$ cat src/rtl/sc_regbank_write_arbiter_pkg.sv
// Shared definitions for the register-bank write arbiter: FSM encodings,
// the hard-wired zero register address and default sizing.
package sc_regbank_write_arbiter_pkg;

  typedef enum logic {
    STATE_IDLE  = 1'b0,
    STATE_WRITE = 1'b1
  } arb_state_e;

  localparam int ZERO_REG_ADDR     = 0;
  localparam int DEF_NUM_REQ       = 4;
  localparam int DEF_DATAWIDTH_BUS = 32;
  localparam int DEF_ADDRWIDTH_BUS = 5;

endpackage

$ cat src/rtl/sc_rr_picker.sv
// Combinational round-robin picker: scans the request vector starting one
// position after the last winner and returns the first set request as both
// a one-hot vector and a binary index.
module sc_rr_picker #(
  parameter int N = 4,
  localparam int IW = $clog2(N)
) (
  input  logic [N-1:0]  req_i,
  input  logic [IW-1:0] ptr_i,
  output logic [N-1:0]  onehot_o,
  output logic [IW-1:0] idx_o,
  output logic          any_o
);

  // Rotating priority scan: ptr+1, ptr+2, ... wrapping at N.
  always_comb begin
    logic          found_s;
    logic [IW-1:0] cand_s;
    found_s  = 1'b0;
    cand_s   = {IW{1'b0}};
    onehot_o = {N{1'b0}};
    idx_o    = {IW{1'b0}};
    for (int k = 1; k <= N; k++) begin
      cand_s = IW'((int'(ptr_i) + k) % N);
      if (!found_s && req_i[cand_s]) begin
        found_s          = 1'b1;
        idx_o            = cand_s;
        onehot_o[cand_s] = 1'b1;
      end else begin
        found_s = found_s;
      end
    end
    any_o = found_s;
  end

endmodule

$ cat src/rtl/sc_regbank_write_arbiter.sv
// Round-robin arbiter sharing the single write port of the general register
// bank between NUM_REQ requesters. Each grant produces one registered write
// strobe; a locked owner may stream back-to-back beats. Writes to the zero
// register are acknowledged but never strobe the bank.
module sc_regbank_write_arbiter
  import sc_regbank_write_arbiter_pkg::*;
#(
  parameter int DATAWIDTH_BUS = DEF_DATAWIDTH_BUS,
  parameter int ADDRWIDTH_BUS = DEF_ADDRWIDTH_BUS,
  parameter int NUM_REQ       = DEF_NUM_REQ
) (
  input  logic                               SC_RegBankArb_CLOCK_50,
  input  logic                               SC_RegBankArb_RESET_InHigh,
  input  logic [NUM_REQ-1:0]                 SC_RegBankArb_Req_In,
  input  logic [NUM_REQ-1:0]                 SC_RegBankArb_Lock_In,
  input  logic [NUM_REQ*ADDRWIDTH_BUS-1:0]   SC_RegBankArb_Addr_In,
  input  logic [NUM_REQ*DATAWIDTH_BUS-1:0]   SC_RegBankArb_Data_In,
  output logic [NUM_REQ-1:0]                 SC_RegBankArb_Ack_Out,
  output logic [NUM_REQ-1:0]                 SC_RegBankArb_Grant_Out,
  output logic                               SC_RegBankArb_WrEn_Out,
  output logic [ADDRWIDTH_BUS-1:0]           SC_RegBankArb_WrAddr_Out,
  output logic [DATAWIDTH_BUS-1:0]           SC_RegBankArb_WrData_Out,
  output logic                               SC_RegBankArb_Busy_Out
);

  localparam int IW = $clog2(NUM_REQ);

  arb_state_e               state_q, state_d;
  logic [IW-1:0]            ptr_q, ptr_d;
  logic [NUM_REQ-1:0]       ack_q, ack_d;
  logic [NUM_REQ-1:0]       grant_q, grant_d;
  logic                     wren_q, wren_d;
  logic [ADDRWIDTH_BUS-1:0] wraddr_q, wraddr_d;
  logic [DATAWIDTH_BUS-1:0] wrdata_q, wrdata_d;
  logic                     busy_q, busy_d;

  logic [NUM_REQ-1:0]       win_onehot_s;
  logic [IW-1:0]            win_idx_s;
  logic                     any_req_s;
  logic [IW-1:0]            sel_idx_s;
  logic [NUM_REQ-1:0]       sel_onehot_s;
  logic [ADDRWIDTH_BUS-1:0] sel_addr_s;
  logic [DATAWIDTH_BUS-1:0] sel_data_s;
  logic                     owner_keeps_s;

  sc_rr_picker #(
    .N (NUM_REQ)
  ) u_picker (
    .req_i    (SC_RegBankArb_Req_In),
    .ptr_i    (ptr_q),
    .onehot_o (win_onehot_s),
    .idx_o    (win_idx_s),
    .any_o    (any_req_s)
  );

  // Beat source: the fresh winner when idle, the current owner (ptr) while writing.
  always_comb begin
    if (state_q == STATE_WRITE) begin
      sel_idx_s    = ptr_q;
      sel_onehot_s = {{(NUM_REQ-1){1'b0}}, 1'b1} << ptr_q;
    end else begin
      sel_idx_s    = win_idx_s;
      sel_onehot_s = win_onehot_s;
    end
    sel_addr_s    = SC_RegBankArb_Addr_In[int'(sel_idx_s)*ADDRWIDTH_BUS +: ADDRWIDTH_BUS];
    sel_data_s    = SC_RegBankArb_Data_In[int'(sel_idx_s)*DATAWIDTH_BUS +: DATAWIDTH_BUS];
    owner_keeps_s = SC_RegBankArb_Lock_In[ptr_q] & SC_RegBankArb_Req_In[ptr_q];
  end

  // Next-state and next-output logic; outputs describe the cycle being entered.
  always_comb begin
    state_d  = state_q;
    ptr_d    = ptr_q;
    ack_d    = {NUM_REQ{1'b0}};
    grant_d  = {NUM_REQ{1'b0}};
    wren_d   = 1'b0;
    wraddr_d = {ADDRWIDTH_BUS{1'b0}};
    wrdata_d = {DATAWIDTH_BUS{1'b0}};
    busy_d   = 1'b0;
    case (state_q)
      STATE_IDLE: begin
        if (any_req_s) begin
          state_d  = STATE_WRITE;
          ptr_d    = win_idx_s;
          ack_d    = sel_onehot_s;
          grant_d  = sel_onehot_s;
          busy_d   = 1'b1;
          wraddr_d = sel_addr_s;
          wrdata_d = sel_data_s;
          wren_d   = (sel_addr_s != ADDRWIDTH_BUS'(ZERO_REG_ADDR));
        end else begin
          state_d = STATE_IDLE;
        end
      end
      STATE_WRITE: begin
        if (owner_keeps_s) begin
          state_d  = STATE_WRITE;
          ack_d    = sel_onehot_s;
          grant_d  = sel_onehot_s;
          busy_d   = 1'b1;
          wraddr_d = sel_addr_s;
          wrdata_d = sel_data_s;
          wren_d   = (sel_addr_s != ADDRWIDTH_BUS'(ZERO_REG_ADDR));
        end else begin
          state_d = STATE_IDLE;
        end
      end
      default: begin
        state_d = STATE_IDLE;
      end
    endcase
  end

  // State, pointer and registered outputs with synchronous reset.
  always_ff @(posedge SC_RegBankArb_CLOCK_50) begin
    if (SC_RegBankArb_RESET_InHigh) begin
      state_q  <= STATE_IDLE;
      ptr_q    <= IW'(NUM_REQ - 1);
      ack_q    <= {NUM_REQ{1'b0}};
      grant_q  <= {NUM_REQ{1'b0}};
      wren_q   <= 1'b0;
      wraddr_q <= {ADDRWIDTH_BUS{1'b0}};
      wrdata_q <= {DATAWIDTH_BUS{1'b0}};
      busy_q   <= 1'b0;
    end else begin
      state_q  <= state_d;
      ptr_q    <= ptr_d;
      ack_q    <= ack_d;
      grant_q  <= grant_d;
      wren_q   <= wren_d;
      wraddr_q <= wraddr_d;
      wrdata_q <= wrdata_d;
      busy_q   <= busy_d;
    end
  end

  assign SC_RegBankArb_Ack_Out    = ack_q;
  assign SC_RegBankArb_Grant_Out  = grant_q;
  assign SC_RegBankArb_WrEn_Out   = wren_q;
  assign SC_RegBankArb_WrAddr_Out = wraddr_q;
  assign SC_RegBankArb_WrData_Out = wrdata_q;
  assign SC_RegBankArb_Busy_Out   = busy_q;

endmodule

$ cat config.mk
export PLATFORM = asap7
export DESIGN_NAME = sc_regbank_write_arbiter
export DESIGN_NICKNAME = d
export VERILOG_FILES = /design/src/rtl/sc_regbank_write_arbiter_pkg.sv /design/src/rtl/sc_rr_picker.sv /design/src/rtl/sc_regbank_write_arbiter.sv
export SDC_FILE = /design/constraint.sdc
export NUM_CORES = 1
export LEC_CHECK = 0
export BUFFER_PORTS_ARGS = -buffer_cell BUFx2_ASAP7_75t_R
export CAP_MARGIN = 30
export CORE_MARGIN = 1.2
export CORE_UTILIZATION = 52
export CORNER = WC
export CTS_BUF_LIST = BUFx4_ASAP7_75t_R
export DETAILED_ROUTE_END_ITERATION = 7
export HOLD_SLACK_MARGIN = 3.0
export PLACE_DENSITY = 0.87
export SLEW_MARGIN = 20
export SYNTH_ARGS = -nofsm -noshare
export SYNTH_HDL_FRONTEND = slang
export SYNTH_SLANG_ARGS = --single-unit
$ cat constraint.sdc
# times in ps, capacitances in fF
create_clock -name SC_RegBankArb_CLOCK_50 -period 1190 [get_ports SC_RegBankArb_CLOCK_50]
set_input_delay 119 -clock SC_RegBankArb_CLOCK_50 [delete_from_list [all_inputs] [get_ports SC_RegBankArb_CLOCK_50]]
set_output_delay 119 -clock SC_RegBankArb_CLOCK_50 [all_outputs]
set_load 5 [all_outputs]
**Word-level counts from Yosys, hierarchy flattened**

Index checks and enable logic that the tools add are counted.

- Shift operators: 3
- Order comparisons: 9
- Add/sub/neg operators: 4
- Mux-type cells: 49
- Bitwise operators: 5
- Reduce and logical (&&, ||, !) cells: 12
- Multipliers: 1

Operators with widths:

| cell | number |
|---|---|
| $shiftx A128 B8 Y32 | 1 |
| $mux W32 | 2 |
| $pmux W32 S2 | 1 |
| $mux W4 | 7 |
| $shiftx A20 B6 Y5 | 1 |
| $mux W1 | 18 |
| $lt A2 B3 Y1 const B | 5 |
| $bmux W1 S2 | 6 |
| $or A4 B4 Y4 | 3 |
| $mux W2 | 5 |
| $mux W5 | 2 |
| $pmux W5 S2 | 1 |
| $demux W1 S2 | 4 |
| $ge A2 B1 Y1 const B | 4 |
| $pmux W4 S2 | 1 |
| $logic_and A1 B1 Y1 | 7 |
| $mul A2 B3 Y5 const B | 1 |
| $reduce_bool A5 Y1 | 1 |
| $add A2 B1 Y2 const B | 2 |
| $add A2 B2 Y2 const B | 2 |
| $pmux W1 S2 | 2 |
| $shl A1 B2 Y4 const A | 1 |
| $logic_not A1 Y1 | 3 |
| $reduce_and A2 Y1 | 1 |
| 2 further kinds | 2 |

- Input bits: 158
- Register bits: 45
- Output and inout bits: 47
- Logic and storage cells: 89

**Logic depth before layout (Yosys ltp)**

Gate-level depths: netlist of run 1.

- Depth after elaboration: 19
- Mapped depth: 12
- Depth with buffers taken out: 8

**By module**

A second synthesis of run 1 with hierarchy kept.

- Cell total of the unflattened synthesis: 424
- Area, all modules: 49.222 um^2

By module, submodules not included:

| module | area an instance (um^2) | cells each | times used | seq. area each (um^2) |
|---|---|---|---|---|
| sc_regbank_write_arbiter | 45.679 | 390 | 1 | 13.122 |
| sc_rr_picker | 3.543 | 34 | 1 | 0.000 |

**Least setup slack after synthesis of run 1**

OpenSTA, ideal clock, no wires.

- Kind: input to register
- Start: in SC_RegBankArb_Req_In[3]
- End: reg wren_q (netlist: SC_RegBankArb_WrEn_Out)
- Arrival time: 523.1 ps
- Stages: 10
- Required time: 1161.2 ps
- Buffers on the path: 2
- Library setup time: 28.8 ps
- Path slack: 638.2 ps
- Cells stage by stage: BUFx2 -> INVx1 -> OR4x1 -> AND4x1 -> AND3x1 -> OAI21x1 -> BUFx2 -> AO221x1 -> OA21x2 -> OA31x2

- Cells in the longest elaborated chain, start to end: 18
- Elaborated cells on any way between the ends: 32
- Classes of those cells: 1 x mul; 1 x shift; 22 x mux; 1 x bitwise; 7 x reduce/logical

RTL lines:

| element | RTL line | text |
|---|---|---|
| from (decl) | sc_regbank_write_arbiter.sv:14 | `input logic [NUM_REQ-1:0] SC_RegBankArb_Req_In,` |
| $bmux W1 S2 | sc_rr_picker.sv:25 | `if (!found_s && req_i[cand_s]) begin` |
| $mux W1 (not written as such) | sc_rr_picker.sv:25 |  |
| $mux W1 | sc_rr_picker.sv:25 |  |
| $logic_not A1 Y1 | sc_rr_picker.sv:25 |  |
| $logic_and A1 B1 Y1 | sc_rr_picker.sv:25 |  |
| $mux W1 | sc_rr_picker.sv:25 |  |
| $logic_not A1 Y1 | sc_rr_picker.sv:25 |  |
| $logic_and A1 B1 Y1 | sc_rr_picker.sv:25 |  |
| (+2 left out) | - |  |
| $logic_and A1 B1 Y1 | sc_rr_picker.sv:25 |  |
| $mux W2 | sc_rr_picker.sv:25 |  |
| $mux W2 | sc_regbank_write_arbiter.sv:58 | `if (state_q == STATE_WRITE) begin` |
| $mul A2 B3 Y5 | sc_regbank_write_arbiter.sv:65 | `sel_addr_s = SC_RegBankArb_Addr_In[int'(sel_idx_s)*ADDRWIDTH_BUS +: ADDRWIDTH_BUS];` |
| $shiftx A20 B6 Y5 | sc_regbank_write_arbiter.sv:65 |  |
| $reduce_bool A5 Y1 | sc_regbank_write_arbiter.sv:90, sc_regbank_write_arbiter.sv:103 |  |
| $mux W1 (on tied branches) | sc_regbank_write_arbiter.sv:96, sc_regbank_write_arbiter.sv:82 |  |
| $pmux W1 S2 * | sc_regbank_write_arbiter.sv:80 | `case (state_q)` |
| to (signal assigned) | sc_regbank_write_arbiter.sv:130 | `wren_q <= wren_d;` |
| to (decl) | sc_regbank_write_arbiter.sv:32 | `logic wren_q, wren_d;` |

Mark *: on every way between the ends. The rest lies on a longest branch, timed or not. The select of a mux whose other input is x is not followed.
A chain may end at the register's enable or synchronous reset.

**Worst setup path after layout of run 1**

- Start: reg ptr_q[0]
- End: reg wren_q (netlist: SC_RegBankArb_WrEn_Out)

- Cells in the longest elaborated chain, start to end: 19
- Elaborated cells on any way between the ends: 38
- Classes of those cells: 4 x add/sub; 1 x mul; 1 x shift; 24 x mux; 1 x bitwise; 7 x reduce/logical

RTL lines:

| element | RTL line | text |
|---|---|---|
| from (decl) | sc_regbank_write_arbiter.sv:29 | `logic [IW-1:0] ptr_q, ptr_d;` |
| from (signal assigned) | sc_regbank_write_arbiter.sv:118 | `ptr_q <= IW'(NUM_REQ - 1);` |
| from (signal assigned) | sc_regbank_write_arbiter.sv:127 | `ptr_q <= ptr_d;` |
| $add A2 B1 Y2 | sc_rr_picker.sv:24 | `cand_s = IW'((int'(ptr_i) + k) % N);` |
| $bmux W1 S2 | sc_rr_picker.sv:25 |  |
| $mux W1 (not written as such) | sc_rr_picker.sv:25 |  |
| $mux W1 | sc_rr_picker.sv:25 |  |
| $logic_not A1 Y1 | sc_rr_picker.sv:25 |  |
| $logic_and A1 B1 Y1 | sc_rr_picker.sv:25 |  |
| $mux W1 | sc_rr_picker.sv:25 |  |
| $logic_not A1 Y1 | sc_rr_picker.sv:25 |  |
| (+3 left out) | - |  |
| $logic_and A1 B1 Y1 | sc_rr_picker.sv:25 |  |
| $mux W2 | sc_rr_picker.sv:25 |  |
| $mux W2 | sc_regbank_write_arbiter.sv:58 |  |
| $mul A2 B3 Y5 | sc_regbank_write_arbiter.sv:65 |  |
| $shiftx A20 B6 Y5 | sc_regbank_write_arbiter.sv:65 |  |
| $reduce_bool A5 Y1 | sc_regbank_write_arbiter.sv:90, sc_regbank_write_arbiter.sv:103 |  |
| $mux W1 (on tied branches) | sc_regbank_write_arbiter.sv:96, sc_regbank_write_arbiter.sv:82 |  |
| $pmux W1 S2 * | sc_regbank_write_arbiter.sv:80 |  |

Marks and branches as above.

==> flow_metrics.py, run 1 <==
metrics = {
    "flow_run": {
        "drv_cap": 0,
    },
    "die": {
        "die_w_um": 12.1,
        "coreArea_um2": 90.8,
        "placementRows": 35,
        "pin_count": 205,
        "die_h_um": 12.1,
        "initial_core_util_pct": 53.6,
        "dieArea_um2": 146,
    },
    "clocking": {
        "post_cts.repair.setup_buffers": 0,
        "numCtsBuffers": 5,
        "clk_pin_slew_ps": 35,
        "cts_hold_buf": 0,
        "ctsResizeCount": 0,
        "clockRootBuffer": "BUFx4",
        "cts.sinks": 45,
        "tritoncts": "built",
        "clockBufferDepth": 2,
        "ctsHtreeMaxLevel": 2,
        "clk_latency_ps": 81,
    },
    "grt": {
        "gr-usage-m3_pct": 19.0,
        "grt-busiest-layer": "M2",
        "m4_usage_pct": 3.28,
        "grt_pass1_wl_um": 1970,
        "track_usage_pct": 10.1,
        "use_m2_pct": 20.8,
        "grt_overflow": 0,
        "grt_pass1_vias": 4241,
        "grt_max_degree": 45,
    },
    "yosys": {
        "ys_types": 31,
        "syn-instance-count": 429,
        "syn_area_per_cell_um2": 0.114,
        "syn-num-nets": 587,
        "synth-seq-area-share_pct": 26.9,
        "synth_top_cell_by_area": "DFFHQNx1",
        "ys_warn_count": 1,
        "yosys_register_bits": 45,
        "netlist.area_leader.share_pct": 26.9,
        "syn-cell-area_um2": 48.7,
        "ys_top_cells_by_area": "DFFHQNx1, AND2x2, AO221x1",
    },
    "worst_setup_path": {
        "reg2reg_setup_slack_ps": 451,
        "crit_path_start_kind": "flip-flop",
        "path_max_fanout": 25,
        "r2r-start": "ptr_q[0]",
        "crit_arrival_ps": 800,
        "reg2reg_depth": 10,
        "worstSetupPathType": "reg2reg",
        "worstPathRequired_ps": 1251,
        "crit_path_end_kind": "flip-flop",
        "rr_endpoint": "SC_RegBankArb_WrEn_Out",
    },
    "timing": {
        "finalSetupViolCount": 0,
        "finalSetupTns_ps": 0,
        "worst_pin_slew_ps": 203,
        "fmax_mhz": 1350,
        "fin_crit_ps": 739,
        "fin_crit_sh_pct": 62.1,
        "grt_setup_unrepaired": "no",
        "skew_ps": 5.29,
        "max-slew-margin-rel_pct": 36.6,
        "hold_viol": 0,
        "finalMaxSlewViolations": 0,
    },
    "final_layout": {
        "final_common_cell": "BUFx2",
        "diodes": 0,
        "drive_gt1_share_pct": 62.6,
        "nFillCells": 532,
        "final_cell_mix": "BUFx2, AND2x2, INVx1, DFFHQNx1, AO21x1",
        "post-route-cell-area_um2": 60.2,
        "area_delta_synth_final_pct": 23.5,
        "final_nets": 728,
    },
    "power": {
        "total_leakage_power_nw": 719,
        "p_total_uw": 275,
        "p_per_area_nw_per_um2": 4580,
        "peakVddDrop_uv": 1440,
    },
    "drt": {
        "drtAntennaViolNets": 0,
        "drtIter0Drc": 166,
        "postRouteWirelength_um": 1270,
        "routedWlPerCell_um": 1.98,
        "drc": 0,
        "dr.pass1.iters": 4,
        "vias": 4332,
        "via_per_inst": 6.78,
    },
    "min_path": {
        "worstHoldPathCells": 2,
        "holdCritPathClass": "in2reg",
        "min-delay-start": "SC_RegBankArb_RESET_InHigh",
        "whs_endpoint": "ptr_q[0]",
    },
    "placed_design": {
        "hpwl_um": 1020,
        "place.gp.congestion": 0.554,
        "io_buffers": 204,
        "placed_area_um2": 59.6,
    },
    "outcome": {
        "outcome": "complete, no violations",
    },
}
==> per-layer routing <==
metal | wire length (um) | share of wire [%]
M2 | 415 | 33
M3 | 558 | 44
M6 | 0 | 0
M5 | 143 | 11
M7 | 0 | 0
M4 | 148 | 12
==> through the flow <==
step | util (%) | cells | hold WS, ps | worst slack, ps
2_1_floorplan | - | 429 | 136 | 638
3_3_place_gp | 65.6 | 633 | 168 | 477
3_5_place_dp | 65.6 | 633 | 168 | 460
4_1_cts | 66.2 | 639 | 76.3 | 459
5_1_grt | 66.2 | 639 | 74.5 | 421
6_report | 66.2 | 639 | 77.5 | 451
==> Yosys cell counts (all sizes together) <==
master and n:
OA31 1, AOI21 4, AO221 35, AO21 43
AND3 5, AO32 3, INV 52, AND2 80
DFFHQN 45, OAI21 4, OA211 38, OR2 5
BUF 76, AO33 2, NOR2 4, XNOR2 1
NAND2 8, AND4 1, OAI22 1, OR4 7
OA21 9, AOI221 1, AO22 1, OR3 3
==> kinds of logic after synthesis <==
| kind of cell | after synthesis | share of synthesized area [%] |
|---|---|---|
| AOI/OAI and AO/OA | 142 | 33.8 |
| xor gates and xnor gates | 1 | 0.329 |
| buffers and inverters | 128 | 18.0 |
| DFF | 45 | 26.9 |
| and+or+nand+nor | 113 | 20.9 |
==> power breakdown <==
| group | total (mW) | internal, mW | switching [mW] |
|---|---|---|---|
| Clock | 0.0164 | 0.00615 | 0.0103 |
| Sequential | 0.0720 | 0.0661 | 0.00576 |
| Combinational | 0.187 | 0.0857 | 0.101 |
| Total | 0.275 | 0.158 | 0.117 |
==> how the worst max path moves through the flow <==
stage	start	end	slack (ps)	cells past startpoint
floorplan	SC_RegBankArb_Req_In[3]	SC_RegBankArb_WrEn_Out	638	10
global placement	ptr_q[0]	SC_RegBankArb_WrEn_Out	477	10
detailed placement	ptr_q[0]	SC_RegBankArb_WrEn_Out	460	10
CTS	ptr_q[0]	SC_RegBankArb_WrEn_Out	459	10
global route	ptr_q[0]	SC_RegBankArb_WrEn_Out	421	10
finish	ptr_q[0]	SC_RegBankArb_WrEn_Out	451	10
==> worst max-delay path: stages (launching register included) <==
cell and delay (ps):
DFFHQNx1 78, BUFx2 90, INVx1 69, OR4x1 67, AND4x1 37, AND3x1 36, OAI21x1 94, BUFx2 100
AO221x1 60, AO22x1 39, OA31x2 39
==> sequential cells by signal, summed over array words and instances (netlist names) <==
name,cells
SC_RegBankArb_WrEn_Out,1
SC_RegBankArb_WrAddr_Out,5
SC_RegBankArb_Busy_Out,1
ptr_q,2
SC_RegBankArb_Grant_Out,4
SC_RegBankArb_WrData_Out,32
==> final cells by class <==
type,count,area [um^2],share of cell area (%)
sequential,45,13.1,21.8
clock buffer,5,0.510,0.848
tap,70,2.04,3.39
clock inverter,1,0.0583,0.0969
inverter,52,2.30,3.83
multi-input combinational,256,26.8,44.6
timing repair buffer,210,15.3,25.4
Power figures use the tool's default switching activity.
==> inputs of run 2 (changes only) <==
--- a/config.mk
+++ b/config.mk
@@ -8,12 +8,12 @@
 export BUFFER_PORTS_ARGS = -buffer_cell BUFx2_ASAP7_75t_R
 export CAP_MARGIN = 30
 export CORE_MARGIN = 1.2
-export CORE_UTILIZATION = 52
+export CORE_UTILIZATION = 44
 export CORNER = WC
 export CTS_BUF_LIST = BUFx4_ASAP7_75t_R
 export DETAILED_ROUTE_END_ITERATION = 7
 export HOLD_SLACK_MARGIN = 3.0
-export PLACE_DENSITY = 0.87
+export PLACE_DENSITY = 0.78
 export SLEW_MARGIN = 20
 export SYNTH_ARGS = -nofsm -noshare
 export SYNTH_HDL_FRONTEND = slang
==> constraint.sdc (replaced) <==
# times in ps, capacitances in fF
create_clock -name SC_RegBankArb_CLOCK_50 -period 600 [get_ports SC_RegBankArb_CLOCK_50]
set_input_delay 60 -clock SC_RegBankArb_CLOCK_50 [delete_from_list [all_inputs] [get_ports SC_RegBankArb_CLOCK_50]]
set_output_delay 60 -clock SC_RegBankArb_CLOCK_50 [all_outputs]
set_load 5 [all_outputs]
==> run 2 against run 1 <==
Maximum frequency up 29%. Power up 100%. Final cell count up 2.3%. Clock skew up 2.1 ps. Hold slack worse by 66 ps. Via count up 3.1%. Worst setup slack worse by 420 ps. Sequential share of layout area down 0.39 points. Critical path type unchanged.
==> flow_metrics.py, run 2 (synthesized netlist as in run 1, its figures left out) <==
metrics = {
    "outcome": {
        "outcome": "complete, no violations",
    },
    "final_layout": {
        "post-route-cell-area_um2": 61.3,
        "largest_reg_flops": 32,
        "instances_no_fill": 654,
        "drive_gt1_share_pct": 63.0,
        "diodes": 0,
        "nFillCells": 610,
        "seqCellArea_um2": 13.1,
        "final_cell_mix": "BUFx2, AND2x2, INVx1, DFFHQNx1, AO21x1",
        "final_nets": 736,
        "multi_input_area_um2": 26.9,
        "final_common_cell": "BUFx2",
        "area_delta_synth_final_pct": 25.7,
    },
    "drt": {
        "drtIter0Drc": 194,
        "drc": 0,
        "postRouteWirelength_um": 1370,
        "routedWlPerCell_um": 2.09,
        "via_per_inst": 6.83,
        "dr.pass1.iters": 4,
        "drtAntennaViolNets": 0,
        "vias": 4468,
    },
    "timing": {
        "fin_crit_ps": 572,
        "finalSetupViolCount": 0,
        "fin_crit_sh_pct": 95.4,
        "worst_pin_slew_ps": 133,
        "finalMaxSlewViolations": 0,
        "skew_ps": 7.39,
        "hold_viol": 0,
        "fmax_mhz": 1750,
        "hold_slack_ps": 11.9,
        "grt_setup_unrepaired": "no",
        "max-slew-margin-rel_pct": 58.4,
        "finalSetupTns_ps": 0,
    },
    "grt": {
        "track_usage_pct": 9.39,
        "grt_pass1_vias": 4337,
        "gr-usage-m3_pct": 18.0,
        "grt_pass1_wl_um": 2030,
        "use_m2_pct": 19.1,
        "m4_usage_pct": 3.50,
        "grt_max_degree": 38,
        "grt_overflow": 0,
        "grt-busiest-layer": "M2",
    },
    "worst_setup_path": {
        "path_max_fanout": 36,
        "worstPathRequired_ps": 679,
        "crit_path_start_kind": "flip-flop",
        "crit_arrival_ps": 651,
        "crit_path_end_kind": "flip-flop",
        "worstSetupPathType": "reg2reg",
    },
    "clocking": {
        "ctsHtreeMaxLevel": 2,
        "clockBufferDepth": 2,
        "cts_hold_buf": 0,
        "clockRootBuffer": "BUFx4",
        "cts.sinks": 45,
        "tritoncts": "built",
        "clk_pin_slew_ps": 41,
        "numCtsBuffers": 5,
        "clk_latency_ps": 85,
        "post_cts.repair.setup_buffers": 0,
        "ctsResizeCount": 0,
    },
    "placed_design": {
        "io_buffers": 204,
        "place.gp.congestion": 0.570,
        "placed_area_um2": 60.5,
        "hpwl_um": 1070,
        "dp_cells": 646,
    },
    "die": {
        "pin_count": 205,
        "placementRows": 38,
        "coreArea_um2": 107,
        "die_w_um": 12.9,
        "die_h_um": 12.9,
        "dieArea_um2": 167,
        "initial_core_util_pct": 45.3,
    },
    "power": {
        "p_total_uw": 562,
        "p_int_uw": 322,
        "combPwrFrac_pct": 68.2,
        "seqPwrFrac_pct": 25.3,
        "switching_share_pct": 42.6,
        "p_per_area_nw_per_um2": 9170,
        "total_leakage_power_nw": 736,
        "pwr-share-clk_pct": 6.5,
        "switchingPower_uw": 239,
        "peakVddDrop_uv": 3950,
    },
    "min_path": {
        "holdCritPathClass": "in2reg",
    },
    "flow_run": {
        "drv_cap": 0,
    },
}
## run 2: critical path: stages, from the launching register on
cell and delay [ps]:
DFFHQNx1 86, BUFx6f 48, INVx1 52, AO21x1 45
OR4x1 63, AO32x1 56, OR2x6 68, AO221x1 58
AO22x1 46, OA31x2 37
## run 2: layout make-up
| class | count | area share [%] |
|---|---|---|
| Tap cell | 76 | 3.62 |
| Timing Repair Buffer | 217 | 26.2 |
| Inverter | 52 | 3.76 |
| Sequential cell | 45 | 21.4 |
| Clock buffer | 6 | 1.00 |
| Clock inverter | 1 | 0.0952 |
| Multi-Input combinational cell | 257 | 43.9 |
## run 2: power by group through the flow
stage	Sequential [mW]	Clock (mW)	Combinational (mW)
after detailed placement	0.146	0	0.381
after floorplan	0.143	0	0.360
after global routing	0.143	0.0394	0.402
final	0.142	0.0364	0.383
after global placement	0.146	0	0.377
after CTS	0.142	0.0369	0.382
## run 2: per-layer routing
layer  routed length, um  vias up  part of all wire, %
M7                     0        -                    0
M6                     0        0                    0
M5                   133        0                  9.7
M4                   159      125                   12
M3                   604      361                   44
M2                   470     2234                   34
M1                     -     1748                    -
## run 2: path summary, 6_finish.rpt
path,startpoint,endpoint,slack (ps),cells after the start
setup / recovery,ptr_q[0],SC_RegBankArb_WrEn_Out,28,9
hold / removal,SC_RegBankArb_RESET_InHigh,ptr_q[0],12,2
setup reg to reg,ptr_q[0],SC_RegBankArb_WrEn_Out,28,9
hold reg to reg,ptr_q[0],SC_RegBankArb_Grant_Out[0],168,3
## run 2: through the flow
stage                     util [%]  worst slack [ps]
after floorplan                  -              79.0
after detailed placement      56.3              32.9
final                         57.0              27.7
after global routing          57.0              8.04
after CTS                     56.9              29.1
after global placement        56.3              44.8
